==> src/rtl/glitch_burst_gen.sv <==
// Trigger-driven glitch burst generator: after an armed trigger edge and a
// programmable delay, emits count pulses of programmable width and gap.
module glitch_burst_gen #(
    parameter int CNT_W = 32,
    parameter int NP_W  = 8
) (
    input  logic             clk,
    input  logic             rst,
    input  logic             trigger,
    input  logic             trig_edge,
    input  logic             arm,
    input  logic             abort,
    input  logic [CNT_W-1:0] delay_cfg,
    input  logic [CNT_W-1:0] width_cfg,
    input  logic [CNT_W-1:0] gap_cfg,
    input  logic [NP_W-1:0]  count_cfg,
    output logic             glitch,
    output logic             armed_indicator,
    output logic             delay_indicator,
    output logic             done_indicator,
    output logic [NP_W-1:0]  pulse_idx
);

    typedef enum logic [2:0] {
        S_IDLE,
        S_ARMED,
        S_DELAY,
        S_PULSE,
        S_GAP,
        S_DONE
    } state_t;

    state_t            state_q, state_d;
    logic [CNT_W-1:0]  cnt_q, cnt_d;
    logic [NP_W-1:0]   pulse_idx_q, pulse_idx_d;
    logic [CNT_W-1:0]  delay_q, delay_d;
    logic [CNT_W-1:0]  width_q, width_d;
    logic [CNT_W-1:0]  gap_q, gap_d;
    logic [NP_W-1:0]   count_q, count_d;
    logic              edge_q, edge_d;
    logic              sync1_q, sync2_q, hist_q;
    logic              glitch_q, glitch_d;
    logic              armed_q, armed_d;
    logic              delay_ind_q, delay_ind_d;
    logic              done_q, done_d;

    logic [CNT_W-1:0]  width_eff;
    logic [CNT_W-1:0]  gap_eff;
    logic [NP_W-1:0]   count_last;
    logic              edge_evt;

    // Zero-valued width/gap/count configurations behave as one.
    assign width_eff  = (width_q == '0) ? CNT_W'(1) : width_q;
    assign gap_eff    = (gap_q   == '0) ? CNT_W'(1) : gap_q;
    assign count_last = (count_q == '0) ? '0 : count_q - NP_W'(1);
    assign edge_evt   = (sync2_q != hist_q) && (sync2_q == edge_q);

    // NOTE: every variable driven here gets a default first, so no path can
    // leave it unassigned and infer a latch.
    always_comb begin
        state_d     = state_q;
        cnt_d       = cnt_q;
        pulse_idx_d = pulse_idx_q;
        delay_d     = delay_q;
        width_d     = width_q;
        gap_d       = gap_q;
        count_d     = count_q;
        edge_d      = edge_q;

        if (abort) begin
            state_d = S_IDLE;
        end else begin
            case (state_q)
                S_IDLE, S_DONE: begin
                    if (arm) begin
                        delay_d     = delay_cfg;
                        width_d     = width_cfg;
                        gap_d       = gap_cfg;
                        count_d     = count_cfg;
                        edge_d      = trig_edge;
                        pulse_idx_d = '0;
                        state_d     = S_ARMED;
                    end
                end
                S_ARMED: begin
                    if (edge_evt) begin
                        cnt_d   = CNT_W'(1);
                        state_d = (delay_q != '0) ? S_DELAY : S_PULSE;
                    end
                end
                // Counters run 1..cfg and reload on exit, so they never wrap.
                S_DELAY: begin
                    if (cnt_q == delay_q) begin
                        cnt_d   = CNT_W'(1);
                        state_d = S_PULSE;
                    end else begin
                        cnt_d = cnt_q + CNT_W'(1);
                    end
                end
                S_PULSE: begin
                    if (cnt_q == width_eff) begin
                        cnt_d   = CNT_W'(1);
                        state_d = (pulse_idx_q == count_last) ? S_DONE : S_GAP;
                    end else begin
                        cnt_d = cnt_q + CNT_W'(1);
                    end
                end
                S_GAP: begin
                    if (cnt_q == gap_eff) begin
                        cnt_d       = CNT_W'(1);
                        pulse_idx_d = pulse_idx_q + NP_W'(1);
                        state_d     = S_PULSE;
                    end else begin
                        cnt_d = cnt_q + CNT_W'(1);
                    end
                end
                default: state_d = S_IDLE;
            endcase
        end

        // Outputs are registered from the next state so they line up with it.
        glitch_d    = (state_d == S_PULSE);
        armed_d     = (state_d == S_ARMED);
        delay_ind_d = (state_d == S_DELAY);
        done_d      = (state_d == S_DONE);
    end

    // NOTE: sequential state uses non-blocking assignments so every flop
    // samples the pre-edge values regardless of statement order.
    always_ff @(posedge clk) begin
        if (rst) begin
            state_q     <= S_IDLE;
            cnt_q       <= '0;
            pulse_idx_q <= '0;
            delay_q     <= '0;
            width_q     <= '0;
            gap_q       <= '0;
            count_q     <= '0;
            edge_q      <= 1'b0;
            sync1_q     <= 1'b0;
            sync2_q     <= 1'b0;
            hist_q      <= 1'b0;
            glitch_q    <= 1'b0;
            armed_q     <= 1'b0;
            delay_ind_q <= 1'b0;
            done_q      <= 1'b0;
        end else begin
            state_q     <= state_d;
            cnt_q       <= cnt_d;
            pulse_idx_q <= pulse_idx_d;
            delay_q     <= delay_d;
            width_q     <= width_d;
            gap_q       <= gap_d;
            count_q     <= count_d;
            edge_q      <= edge_d;
            sync1_q     <= trigger;
            sync2_q     <= sync1_q;
            hist_q      <= sync2_q;
            glitch_q    <= glitch_d;
            armed_q     <= armed_d;
            delay_ind_q <= delay_ind_d;
            done_q      <= done_d;
        end
    end

    assign glitch          = glitch_q;
    assign armed_indicator = armed_q;
    assign delay_indicator = delay_ind_q;
    assign done_indicator  = done_q;
    assign pulse_idx       = pulse_idx_q;

endmodule

==> config.mk <==
export PLATFORM = asap7
export DESIGN_NAME = glitch_burst_gen
export DESIGN_NICKNAME = d
export VERILOG_FILES = /design/src/rtl/glitch_burst_gen.sv
export SDC_FILE = /design/constraint.sdc
export NUM_CORES = 1
export LEC_CHECK = 0
export ABC_AREA = 1
export BUFFER_PORTS_ARGS = -buffer_cell BUFx2_ASAP7_75t_R
export CAP_MARGIN = 5
export CORE_MARGIN = 1.2
export CORE_UTILIZATION = 50
export CORNER = TC
export CTS_BUF_LIST = BUFx4_ASAP7_75t_R BUFx8_ASAP7_75t_R
export CTS_CLUSTER_DIAMETER = 8
export DETAILED_ROUTE_END_ITERATION = 12
export MAX_ROUTING_LAYER = M5
export PLACE_DENSITY_LB_ADDON = 0.15
export SYNTH_ARGS = -nofsm -noshare
export SYNTH_HDL_FRONTEND = slang
export SYNTH_SLANG_ARGS = --single-unit
==> constraint.sdc <==
# times in ps, capacitances in fF
create_clock -name clk -period 530 [get_ports clk]
set_clock_uncertainty 20 [all_clocks]
set_input_delay 53 -clock clk [delete_from_list [all_inputs] [get_ports clk]]
set_output_delay 53 -clock clk [all_outputs]
set_load 2 [all_outputs]
==> asap7_excerpts/config.mk <==
# Excerpt of asap7/config.mk
# The design's config.mk overrides what is set with ?=.
export DONT_USE_CELLS          = *x1p*_ASAP7* *xp*_ASAP7*
export DONT_USE_CELLS          += SDF* ICG*
export PLACE_DENSITY ?= 0.60
export MIN_ROUTING_LAYER       ?= M2
export MIN_CLK_ROUTING_LAYER   ?= M4
export MAX_ROUTING_LAYER       ?= M7
==> asap7_excerpts/tech.lef <==
# Excerpt of asap7/lef/asap7_tech_1x_201209.lef
LAYER M2
  TYPE ROUTING ;
  DIRECTION HORIZONTAL ;
  WIDTH 0.018 ;
  PITCH 0.045 0.036 ;
END M2
LAYER M3
  TYPE ROUTING ;
  DIRECTION VERTICAL ;
  PITCH 0.036 ;
  WIDTH 0.018 ;
END M3
LAYER M4
  TYPE ROUTING ;
  DIRECTION HORIZONTAL ;
  PITCH 0.048 ;
  WIDTH 0.024 ;
END M4
LAYER M5
  TYPE ROUTING ;
  DIRECTION VERTICAL ;
  PITCH 0.048 ;
  WIDTH 0.024 ;
END M5
LAYER M6
  TYPE ROUTING ;
  DIRECTION HORIZONTAL ;
  PITCH 0.064 ;
  WIDTH 0.032 ;
END M6
LAYER M7
  TYPE ROUTING ;
  DIRECTION VERTICAL ;
  PITCH 0.064 ;
  WIDTH 0.032 ;
  TYPE ROUTING ;
  DIRECTION VERTICAL ;
END M7
# Excerpt of asap7/lef/asap7sc7p5t_28_R_1x_220121a.lef
SITE asap7sc7p5t
  CLASS CORE ;
  SIZE 0.054 BY 0.270 ;
END asap7sc7p5t
==> asap7_excerpts/setRC.tcl <==
# Excerpt of asap7/setRC.tcl
# kohm/um and fF/um, for estimates until the routed wires are extracted.
set_layer_rc -layer M2 -resistance 4.62311E-02 -capacitance 1.84542E-01
set_layer_rc -layer M3 -resistance 3.63251E-02 -capacitance 1.53955E-01
set_layer_rc -layer M4 -resistance 2.03083E-02 -capacitance 1.89434E-01
set_layer_rc -layer M5 -resistance 1.93005E-02 -capacitance 1.71593E-01
set_layer_rc -layer M6 -resistance 1.18619E-02 -capacitance 1.76146E-01
set_layer_rc -layer M7 -resistance 1.25311E-02 -capacitance 1.47030E-01
set_wire_rc -signal -resistance 3.23151E-02 -capacitance 1.73323E-01
set_wire_rc -clock -resistance 5.13971E-02 -capacitance 1.44549E-01
==> asap7_excerpts/cells.lib <==
/* Excerpt of the cell library that the flow read, with its values unchanged. It holds, for a
   selection of cell families, the type with the most total area after synthesis of run 1. Some
   cells of the worst setup path after layout of run 1 are included. Some of that path's arcs have
   their delay table, with only the index points near the path's slews and loads. Units and nominal
   conditions, the same in each file, are given once. Everything else is left out. */
/* asap7/lib/NLDM/asap7sc7p5t_AO_RVT_TT_nldm_211120.lib.gz */
library (asap7sc7p5t_AO_RVT_TT_nldm_211120) {
  delay_model : table_lookup;
  capacitive_load_unit (1,ff);
  leakage_power_unit : "1pW";
  time_unit : "1ps";
  voltage_unit : "1V";
  nom_temperature : 25;
  nom_voltage : 0.7;
  operating_conditions (PVT_0P7V_25C) {
    process : 1;
    temperature : 25;
    voltage : 0.7;
  }
  lu_table_template (delay_template_7x7_x1) {
    variable_1 : input_net_transition;
    variable_2 : total_output_net_capacitance;
  }
  cell (AOI21x1_ASAP7_75t_R) {
    area : 0.11664;
    pin (Y) {
      direction : output;
      function : "(!A1 * !B) + (!A2 * !B)";
      timing () {
        related_pin : "A2";
        timing_sense : negative_unate;
        timing_type : combinational;
        cell_fall (delay_template_7x7_x1) {
          index_1 ("20, 40, 80");
          index_2 ("1.44, 2.88");
          values ( \
            "13.3614, 17.7008", \
            "16.7794, 21.8327", \
            "21.5903, 27.9274" \
          );
        }
      }
    }
    pin (A1) {
      direction : input;
      capacitance : 1.11252;
    }
    pin (A2) {
      direction : input;
      capacitance : 0.963289;
    }
    pin (B) {
      direction : input;
      capacitance : 1.13437;
    }
  }
}
/* asap7/lib/NLDM/asap7sc7p5t_INVBUF_RVT_TT_nldm_220122.lib.gz */
library (asap7sc7p5t_INVBUF_RVT_TT_nldm_211120) {
  lu_table_template (delay_template_7x7_x1) {
    variable_1 : input_net_transition;
    variable_2 : total_output_net_capacitance;
  }
  cell (BUFx3_ASAP7_75t_R) {
    area : 0.08748;
    pin (Y) {
      direction : output;
      function : "A";
      timing () {
        related_pin : "A";
        timing_sense : positive_unate;
        timing_type : combinational;
        cell_fall (delay_template_7x7_x1) {
          index_1 ("10, 20, 40, 80");
          index_2 ("11.52, 23.04");
          values ( \
            "30.9962, 43.6936", \
            "34.4761, 47.1618", \
            "41.1153, 53.6814", \
            "50.3196, 63.009" \
          );
        }
      }
    }
    pin (A) {
      direction : input;
      capacitance : 0.62959;
    }
  }
  cell (INVx1_ASAP7_75t_R) {
    area : 0.04374;
    pin (Y) {
      direction : output;
      function : "!A";
      timing () {
        related_pin : "A";
        timing_sense : negative_unate;
        timing_type : combinational;
        cell_rise (delay_template_7x7_x1) {
          index_1 ("20, 40, 80");
          index_2 ("2.88, 5.76");
          values ( \
            "21.1646, 32.4575", \
            "28.2361, 39.9619", \
            "38.7407, 54.3196" \
          );
        }
      }
    }
    pin (A) {
      direction : input;
      capacitance : 0.619928;
    }
  }
}
/* asap7/lib/NLDM/asap7sc7p5t_OA_RVT_TT_nldm_211120.lib.gz */
library (asap7sc7p5t_OA_RVT_TT_nldm_211120) {
  cell (OA211x2_ASAP7_75t_R) {
    area : 0.11664;
    leakage_power () {
      value : 158.446;
    }
    pin (Y) {
      direction : output;
      function : "(A1 * B * C) + (A2 * B * C)";
    }
    pin (A1) {
      direction : input;
      capacitance : 0.488092;
    }
    pin (A2) {
      direction : input;
      capacitance : 0.516908;
    }
    pin (B) {
      direction : input;
      capacitance : 0.393812;
    }
    pin (C) {
      direction : input;
      capacitance : 0.404454;
    }
  }
}
/* asap7/lib/NLDM/asap7sc7p5t_SEQ_RVT_TT_nldm_220123.lib */
library (asap7sc7p5t_SEQ_RVT_TT_nldm_220123) {
  lu_table_template (delay_template_7x7) {
    variable_1 : input_net_transition;
    variable_2 : total_output_net_capacitance;
  }
  cell (DFFHQNx1_ASAP7_75t_R) {
    area : 0.2916;
    leakage_power () {
      value : 229.737;
    }
    pin (QN) {
      direction : output;
      function : "IQN";
      timing () {
        related_pin : "CLK";
        timing_sense : non_unate;
        timing_type : rising_edge;
        cell_fall (delay_template_7x7) {
          index_1 ("10, 20, 40");
          index_2 ("2.88, 5.76");
          values ( \
            "60.6831, 73.1098", \
            "63.9543, 76.3841", \
            "69.5821, 82.014" \
          );
        }
      }
    }
    pin (CLK) {
      direction : input;
      capacitance : 0.474736;
    }
    pin (D) {
      direction : input;
      capacitance : 0.558822;
    }
    ff (IQN,IQNN) {
      clocked_on : "CLK";
      next_state : "!D";
    }
  }
}
/* asap7/lib/NLDM/asap7sc7p5t_SIMPLE_RVT_TT_nldm_211120.lib.gz */
library (asap7sc7p5t_SIMPLE_RVT_TT_nldm_211120) {
  lu_table_template (delay_template_7x7_x1) {
    variable_1 : input_net_transition;
    variable_2 : total_output_net_capacitance;
  }
  cell (NAND2x1_ASAP7_75t_R) {
    area : 0.08748;
    leakage_power () {
      value : 91.2355;
    }
    pin (Y) {
      direction : output;
      function : "(!A) + (!B)";
    }
    pin (A) {
      direction : input;
      capacitance : 0.990183;
    }
    pin (B) {
      direction : input;
      capacitance : 0.990331;
    }
  }
  cell (NAND3x1_ASAP7_75t_R) {
    area : 0.16038;
    pin (Y) {
      direction : output;
      function : "(!A) + (!B) + (!C)";
      timing () {
        related_pin : "A";
        timing_sense : negative_unate;
        timing_type : combinational;
        cell_rise (delay_template_7x7_x1) {
          index_1 ("5, 10, 20");
          index_2 ("2.88, 5.76, 11.52");
          values ( \
            "18.8652, 30.5001, 53.3119", \
            "20.5383, 32.164, 55.0743", \
            "23.9237, 35.6687, 58.6012" \
          );
        }
      }
    }
    pin (A) {
      direction : input;
      capacitance : 1.29358;
    }
    pin (B) {
      direction : input;
      capacitance : 1.26033;
    }
    pin (C) {
      direction : input;
      capacitance : 1.208;
    }
  }
  cell (NOR2x1_ASAP7_75t_R) {
    area : 0.08748;
    leakage_power () {
      value : 82.0628;
    }
    pin (Y) {
      direction : output;
      function : "(!A * !B)";
    }
    pin (A) {
      direction : input;
      capacitance : 1.00136;
    }
    pin (B) {
      direction : input;
      capacitance : 1.01718;
    }
  }
  cell (XOR2x2_ASAP7_75t_R) {
    area : 0.16038;
    leakage_power () {
      value : 239.295;
    }
    pin (Y) {
      direction : output;
      function : "(A * !B) + (!A * B)";
    }
    pin (A) {
      direction : input;
      capacitance : 0.920837;
    }
    pin (B) {
      direction : input;
      capacitance : 0.972031;
    }
  }
}
# Cells and area after synthesis of run 1, for the excerpt's cell types
# synth_cells_by_type
cell_type	n	total_area_um2
DFFHQNx1	155	45.198
NAND2x1	217	18.983
XOR2x2	87	13.953
OA211x2	98	11.431
NOR2x1	99	8.661
AOI21x1	32	3.732
INVx1	68	2.974
NAND3x1	9	1.443
BUFx3	5	0.437
other types (23)	244	26.419
all cells	1014	133.232

# Cell delays on the worst setup path of the routed design of run 1
# With extracted wires. A load is pins plus wire; the timer also models wire resistance, so a delay can differ from the table's value at that load.
# layout_launch
kind	flip-flop to flip-flop
launch_clk_at_ps	81.2
# layout_path_arcs
cell_type	arc	edge_in_out	wire_delay_in_ps	input_slew_ps	fanout	load_fF	cell_delay_ps	t_out_ps
DFFHQNx1	CLK->QN	rise->fall	0.0	21.1	5	5.60	75.4	156.6
INVx1	A->Y	fall->rise	0.9	54.1	4	3.93	36.6	194.1
NAND2x1	B->Y	rise->fall	0.1	46.9	1	1.03	15.3	209.5
NAND2x1	B->Y	fall->rise	0.1	17.8	1	1.52	16.2	225.8
NOR2x1	B->Y	rise->fall	0.3	21.1	1	1.09	13.5	239.5
NAND2x1	B->Y	fall->rise	0.1	13.9	1	1.07	12.9	252.5
NOR2x1	B->Y	rise->fall	0.1	17.0	1	1.03	12.1	264.7
NAND2x1	A->Y	fall->rise	0.1	13.9	1	1.06	14.9	279.7
NOR2x1	B->Y	rise->fall	0.1	16.8	1	1.90	15.2	295.0
NAND3x1	A->Y	fall->rise	0.4	19.6	3	2.98	24.1	319.5
AOI21x1	A2->Y	rise->fall	0.3	38.8	2	2.05	18.7	338.4
NAND2x1	B->Y	fall->rise	0.1	22.7	3	3.56	26.0	364.5
OAI21x1	A2->Y	rise->fall	0.6	40.2	4	4.52	26.9	392.0
BUFx3	A->Y	fall->fall	0.4	38.6	9	14.05	41.7	434.1
NOR3x1	A->Y	fall->rise	4.2	41.1	1	0.65	15.8	454.1
# layout_capture
t_arrival_ps	454.1
t_required_ps	576.1
slack_ps	122.0

==> impl_metrics.tcl, run 1 <==
set metrics [dict create \
    outcome "complete, no violations" \
    grt_pass1_vias 9128 \
    rsz0062_at_grt "no" \
    synth_area_sq_um 133 \
    holdCritPathClass "primary input to register" \
    timing.final.crit_period_ps 408 \
    wl_m3_um 1450 \
    drc 0 \
    drt-pass1-iter-count 4 \
    power_per_cell_area_nw_per_um2 5370 \
    row_cnt 59 \
    die_width_um 18.7 \
    post_synth_inst_count 1014 \
    number_of_buffers_inserted_by_hold_repair_at_cts 213 \
    worst_setup_path_start_kind "register" \
    die_h_um 18.7 \
    cts_repair_resize_count 0 \
    ir_drop_mv 3.51 \
    die_area_sq_um 351 \
    final.period_utilization 0.770 \
    setup.worst_path.end_class "register" \
    startpoint "cnt_q[27]" \
    first_pass_grt_wire_length_um 4470 \
    clock_path_buffers 2 \
    finalHoldViolCount 0 \
    critical_path_arrival_ps 454 \
    worst-path-max-fanout 9 \
    grt_util_overall 0.129 \
    routedLengthm2_um 1150 \
    postSynthAreaPerCell_sq_um 0.131 \
    timing.rr.start "cnt_q[27]" \
    timing_worst_setup_path_type "register to register" \
    io_pins 122 \
    report.final.slew_viol_count 0 \
    clk-insertion-delay-late_ps 85 \
    overflow 0 \
    rrSetupSlack_ps 122 \
    inserted_clock_buffers 17 \
    worst_setup_path_endpoint "cnt_q[23]" \
    worst_slew_margin_rel 0.467 \
    cts.sinks 155 \
    routed-via-count 9561 \
    detailedPlacementHpwl_um 2070 \
    worst_ep_required_time_ps 576 \
    worstReg2RegEnd "cnt_q[23]" \
    synth_seq_area_share 0.339 \
    ys_warnings 1 \
    maximum_number_of_pins_on_one_net_before_global_route_repair 111 \
    via_per_inst 6.54 \
    setup_viol 0 \
    post_synth_num_cell_types 32 \
    routed_antenna_nets 0 \
    critical-path-top-cell-by-count "NAND2x1" \
    floorplan.initialDensity 0.515 \
    gp_congestion 0.637 \
    wirelength_um 2840 \
    numPortBuffers 121 \
    leakage_nw 142 \
    layout-drive-gt1-share 0.491 \
    tritoncts "done" \
    hold-worst-slack_ps 4.90 \
    critPathMaxStageDelay_ps 75 \
    synth.ff_latch_count 155 \
    avgRoutedWirePerCell_um 1.94 \
    maxUsedRoutingLayer "M5" \
    crit_path_cell_trace "INVx1 > NAND2x1 > NAND2x1 > NOR2x1 > NAND2x1 > NOR2x1 > NAND2x1 > NOR2x1 > NAND3x1 > AOI21x1 > NAND2x1 > OAI21x1 > BUFx3 > NOR3x1" \
    post_synthesis_to_final_layout_area_growth_pct 23.7 \
    core_area_sq_um 259 \
    crit_slowest_cell "DFFHQNx1" \
    layout.nets 1441 \
    antenna_cell_count 0 \
    routed-wl-m4_um 152 \
    drt-initial-drc-count 221 \
    worstHoldPathCells 5 \
    reg2regPathDepth 14 \
    clk_transition_reported_paths_ps 21 \
    mappedNetlistNets 1124 \
    clk_root_buffer_cell "BUFx4" \
    cts_htree_levels 4 \
    max_cap_violations 0 \
    post-cts-setup-buffer-count 0 \
    postLayoutCoreUtil 0.636 \
    report.power.total_w 0.000885 \
    worst_pin_slew_ps 170 \
    clock.fmax_ghz 2.45 \
    finalSetupTns_ps 0 \
]
-- metal layers --
layer	global-route usage	up-vias
M7	-	-
M6	-	0
M5	0.0212	0
M4	0.0223	96
M3	0.211	340
M2	0.225	5175
M1	-	3950
-- worst max-delay path: cells and delay by family, from the launching register on --
| kind | cells | cell delay, ps |
|---|---|---|
| buffers and inverters | 2 | 78 |
| AND/OR/NAND/NOR | 10 | 166 |
| flip-flops | 1 | 75 |
| AO/OA/AOI/OAI | 2 | 46 |
-- synth_stat cells --
cell type | instances | area, sq um
AND3x1 | 20 | 1.75
AND5x1 | 1 | 0.117
OR3x1 | 10 | 0.875
XOR2x1 | 1 | 0.175
BUFx2 | 40 | 2.92
XOR2x2 | 87 | 14.0
INVx1 | 68 | 2.97
NOR3x2 | 1 | 0.292
NAND3x1 | 9 | 1.44
BUFx3 | 5 | 0.437
BUFx6f | 7 | 1.02
AND4x1 | 16 | 1.63
INVx2 | 3 | 0.175
OA211x2 | 98 | 11.4
NAND2x2 | 4 | 0.583
XNOR2x2 | 24 | 3.85
OA21x2 | 24 | 2.45
AOI21x1 | 32 | 3.73
OR4x2 | 1 | 0.117
NOR2x1 | 99 | 8.66
AO21x1 | 22 | 1.92
INVx8 | 1 | 0.146
NAND3x2 | 2 | 0.583
AND2x4 | 1 | 0.146
OAI21x1 | 24 | 2.80
NOR3x1 | 10 | 1.60
NOR2x2 | 6 | 0.875
NAND2x1 | 217 | 19.0
DFFHQNx1 | 155 | 45.2
AND2x2 | 15 | 1.31
AOI22x1 | 2 | 0.292
OR2x2 | 9 | 0.787
-- state kept, by name (all words and copies together) (netlist names) --
register / count
edge_q: 1
done_indicator: 1
cnt_q: 32
glitch: 1
width_q: 32
sync2_q: 1
delay_q: 32
armed_indicator: 1
hist_q: 1
pulse_idx: 8
count_q: 8
delay_indicator: 1
sync1_q: 1
state_q: 3
gap_q: 32
-- report_power, final --
part	switching, W	internal (W)	leakage [nW]	total, W
clock network	0.000174	0.000129	6.61	0.000303
logic	0.0000812	0.000110	101	0.000191
registers	0.0000235	0.000367	34.6	0.000391
-- per-stage QoR --
stage	setup slack, ps	area, sq um	cells
after CTS	124	165	1462
after global placement	125	143	1217
after detailed placement	124	143	1217
after global routing	102	165	1462
final	122	165	1462
after floorplan	157	133	1014
-- cells by family after synthesis --
group / Yosys count / synth area share
DFF: 155 / 0.339
xor gates and xnor gates: 112 / 0.135
AOI/OAI and AO/OA: 202 / 0.170
buffers and inverters: 124 / 0.0576
and+or+nand+nor: 421 / 0.298
-- cell type report --
| type | count | area, sq um |
|---|---|---|
| Fill cell | 1381 | 94.1 |
| Multi-Input combinational cell | 735 | 80.4 |
| Sequential cell | 155 | 45.2 |
| Timing Repair Buffer | 350 | 26.2 |
| Tap cell | 118 | 3.44 |
| Clock inverter | 15 | 3.37 |
| Inverter | 72 | 3.35 |
| Clock buffer | 17 | 2.90 |
-- placed cells by master (no fill, tap or decap), types with 15 or more instances in the layout --
master and n:
INVx1 66, XOR2x2 87, OAI21x1 24, AO21x1 22, NAND2x1 217, AND2x2 15, AOI21x1 32, BUFx8 16
OA21x2 24, AND4x1 16, NOR2x1 99, BUFx2 334, XNOR2x2 24, OA211x2 98, DFFHQNx1 155, AND3x1 20
-- how the worst min path moves through the flow --
| stage | from | endpoint | slack (ps) |
|---|---|---|---|
| 2_1_floorplan | sync1_q | sync2_q | 29 |
| 3_3_place_gp | sync1_q | sync2_q | 30 |
| 3_5_place_dp | sync1_q | sync2_q | 30 |
| 4_1_cts | trigger | sync1_q | 4 |
| 5_1_grt | count_cfg[4] | count_q[4] | 1 |
| 6_report | abort | state_q[0] | 5 |
Power figures use the tool's default switching activity.
==> run 2, diff against run 1 <==
--- a/config.mk
+++ b/config.mk
@@ -5,7 +5,7 @@
 export SDC_FILE = /design/constraint.sdc
 export NUM_CORES = 1
 export LEC_CHECK = 0
-export ABC_AREA = 1
+export ABC_AREA = 0
 export BUFFER_PORTS_ARGS = -buffer_cell BUFx2_ASAP7_75t_R
 export CAP_MARGIN = 5
 export CORE_MARGIN = 1.2
==> constraint.sdc (replaced) <==
# times in ps, capacitances in fF
create_clock -name clk -period 380 [get_ports clk]
set_clock_uncertainty 20 [all_clocks]
set_input_delay 38 -clock clk [delete_from_list [all_inputs] [get_ports clk]]
set_output_delay 38 -clock clk [all_outputs]
set_load 2 [all_outputs]
==> run 2 against run 1 <==
Largest cell class unchanged. Critical endpoint is now cnt_q[31]. Highest routed layer unchanged. Synthesized cell count down 12%. The flow now finishes with violations (setup timing). Global-route usage is 2.6 points higher. Register-to-register slack worse by 170 ps. Via count is 13% higher. Routed wire length increased by 18%.
==> impl_metrics.tcl, run 2 <==
set metrics [dict create \
    rsz0062_at_grt "yes" \
    timing_worst_setup_path_type "register to register" \
    rrSetupSlack_ps -47 \
    synth_top_area_share 0.370 \
    dpl_worst_slack_ps -67.3 \
    row_cnt 57 \
    finalSetupTns_ps -1297 \
    die_h_um 18.0 \
    die_area_sq_um 325 \
    cts.sinks 155 \
    routed-via-count 10800 \
    synth.ff_latch_count 155 \
    timing.critical_path.max_delay_family "simple AND/OR/NAND/NOR gates" \
    holdCritPathClass "primary input to register" \
    routedLengthm2_um 1290 \
    worstHoldStart "count_cfg[2]" \
    worstReg2RegEnd "cnt_q[31]" \
    final_critical_path_setup_slack_ps -47.1 \
    post_synth_inst_count 890 \
    failing_checks "setup timing" \
    first_pass_grt_wire_length_um 4940 \
    mappedNetlistNets 1000 \
    wl_m3_um 1670 \
    die_width_um 18.0 \
    tritoncts "done" \
    drt-initial-drc-count 254 \
    critical_path_buf_inv_count 1 \
    wirelength_um 3360 \
    clock.fmax_ghz 2.34 \
    worst-path-max-fanout 3 \
    timing.rr.start "cnt_q[8]" \
    core_area_sq_um 239 \
    setup_viol 43 \
    inserted_clock_buffers 17 \
    ir_drop_mv 3.36 \
    setup.worst_path.end_class "register" \
    max_cap_violations 0 \
    final.period_utilization 1.12 \
    antenna_cell_count 0 \
    overflow 0 \
    worstHoldPathCells 4 \
    io_pins 122 \
    synth_comb_area_leader "simple AND/OR/NAND/NOR gates" \
    clock_path_buffers 2 \
    critPathMaxStageDelay_ps 60 \
    maxUsedRoutingLayer "M5" \
    power_per_cell_area_nw_per_um2 6830 \
    layout.nets 1564 \
    worst_setup_path_start_kind "register" \
    netlist.top_cell.by_area "DFFHQNx1" \
    report.final.slew_viol_count 0 \
    finalHoldViolCount 0 \
    post_synthesis_to_final_layout_area_growth_pct 43.1 \
    critical-path-top-cell-by-count "OR4x1" \
    post-synth-top-count-cell "DFFHQNx1" \
    clk_root_buffer_cell "BUFx4" \
    synth_seq_area_share 0.370 \
    drc 0 \
    gp_congestion 0.713 \
    crit_slowest_cell "DFFHQNx1" \
    outcome "finished, violations left" \
    mostFrequentLayoutCells "BUFx2 (440), BUFx3 (159), DFFHQNx1 (155)" \
    worst_pin_slew_ps 129 \
    mostFrequentLayoutCell "BUFx2" \
    synth_top_cells_by_count "DFFHQNx1 (155), NAND2x1 (132), OA211x2 (116)" \
    ys_warnings 1 \
    via_per_inst 6.84 \
    numPortBuffers 121 \
    fill_cells 1120 \
    crit_path_cell_trace "BUFx3 > OR4x1 > OR5x1 > OR5x1 > OR3x1 > OR4x1 > OR4x1 > XOR2x2 > AND2x4" \
    synth_simple_gate_area_frac 0.253 \
    detailedPlacementHpwl_um 2260 \
    grt_pass1_vias 9828 \
    floorplan.initialDensity 0.511 \
    routed-wl-m4_um 292 \
    routed_antenna_nets 0 \
    worst_slew_margin_rel 0.597 \
    worst_ep_required_time_ps 431 \
    synth-compound-area-share 0.172 \
    clk-insertion-delay-late_ps 83 \
    maximum_number_of_pins_on_one_net_before_global_route_repair 58 \
    reg2regPathDepth 9 \
    avgRoutedWirePerCell_um 2.12 \
    synth_area_sq_um 122 \
    cts_htree_levels 4 \
    drt-pass1-iter-count 4 \
    post_synth_num_cell_types 36 \
    timing.final.crit_period_ps 427 \
    synth-xor-area-share 0.144 \
    grt_util_overall 0.155 \
    leakage_nw 174 \
    worst_hold_path.endpoint "count_q[2]" \
    post_synth_fa_ha_maj_area_fraction 0.00107 \
    critical_path_arrival_ps 478 \
    async_reset_ff_frac 0 \
    postSynth.topFlopCell "DFFHQNx1" \
    synth_top_cells_by_area "DFFHQNx1 (37%), OA211x2 (11%), NAND2x1 (9.4%)" \
    postSynthAreaPerCell_sq_um 0.137 \
    layout-drive-gt1-share 0.639 \
    clk_transition_reported_paths_ps 19 \
]
run 2: worst max path at each step:
stage / end / cells past startpoint / from / slack, ps
floorplan: cnt_q[31] / 8 / cnt_q[2] / -88
global placement: cnt_q[6] / 9 / cnt_q[15] / -62
detailed placement: cnt_q[4] / 9 / cnt_q[15] / -67
CTS: cnt_q[22] / 9 / cnt_q[10] / -45
global route: cnt_q[31] / 9 / cnt_q[8] / -51
finish: cnt_q[31] / 9 / cnt_q[8] / -47
run 2: worst reg2reg max path, stage delays in order, from the launching register on:
cell and delay, ps:
DFFHQNx1 60, BUFx3 26, OR4x1 39, OR5x1 44, OR5x1 52, OR3x1 36
OR4x1 49, OR4x1 39, XOR2x2 35, AND2x4 18
run 2: area by class of cell:
type                    instances  area [sq um]  share of cell area
repair buffers                614          48.2               0.275
well taps                     114          3.32              0.0190
multi-input cells             617          70.7               0.404
clock inverters                14          2.39              0.0137
inverters                      49          2.16              0.0123
clock buffers                  18          3.00              0.0172
flip-flops and latches        155          45.2               0.258
run 2: kinds of logic (layout without fill, tap and decap cells):
| logic type | Yosys count | in the layout |
|---|---|---|
| AOI/OAI and AO/OA | 177 | 177 |
| xor gates and xnor gates | 110 | 110 |
| adders and majority gates | 1 | 1 |
| buffers and inverters | 118 | 695 |
| DFF | 155 | 155 |
| and+or+nand+nor | 329 | 329 |
run 2: through the flow:
step / utilization / total power [W] / cells / hold slack (ps) / cell area, sq um
final: 0.731 / 0.00119 / 1581 / 3.68 / 175
after global routing: 0.731 / 0.00122 / 1581 / 0.295 / 175
after CTS: 0.708 / 0.00118 / 1511 / -31.6 / 169
after detailed placement: 0.604 / 0.000770 / 1218 / 30.0 / 145
after global placement: 0.604 / 0.000770 / 1218 / 29.8 / 145
after floorplan: - / 0.000706 / 890 / 24.0 / 123
run 2: repair_timing:
item / in CTS / in global routing
pin swaps: 22 / 26
endpoints found under the hold margin: 118 / 61
resized for setup: 10 / 3
hold buffers: 253 / 66
setup buffers: 9 / 6
endpoints found under the setup margin: 43 / 43
gates cloned: 1 / 0
run 2: where the power goes:
| group | switching, W | internal, W |
|---|---|---|
| registers | 0.0000233 | 0.000513 |
| clock network | 0.000208 | 0.000172 |
| logic | 0.000102 | 0.000178 |
| total | 0.000333 | 0.000862 |
run 2: layer usage:
layer | track usage | vias up
M7 | - | -
M6 | - | 0
M5 | 0.0308 | 0
M4 | 0.0270 | 102
M3 | 0.245 | 659
M2 | 0.276 | 5758
M1 | - | 4293
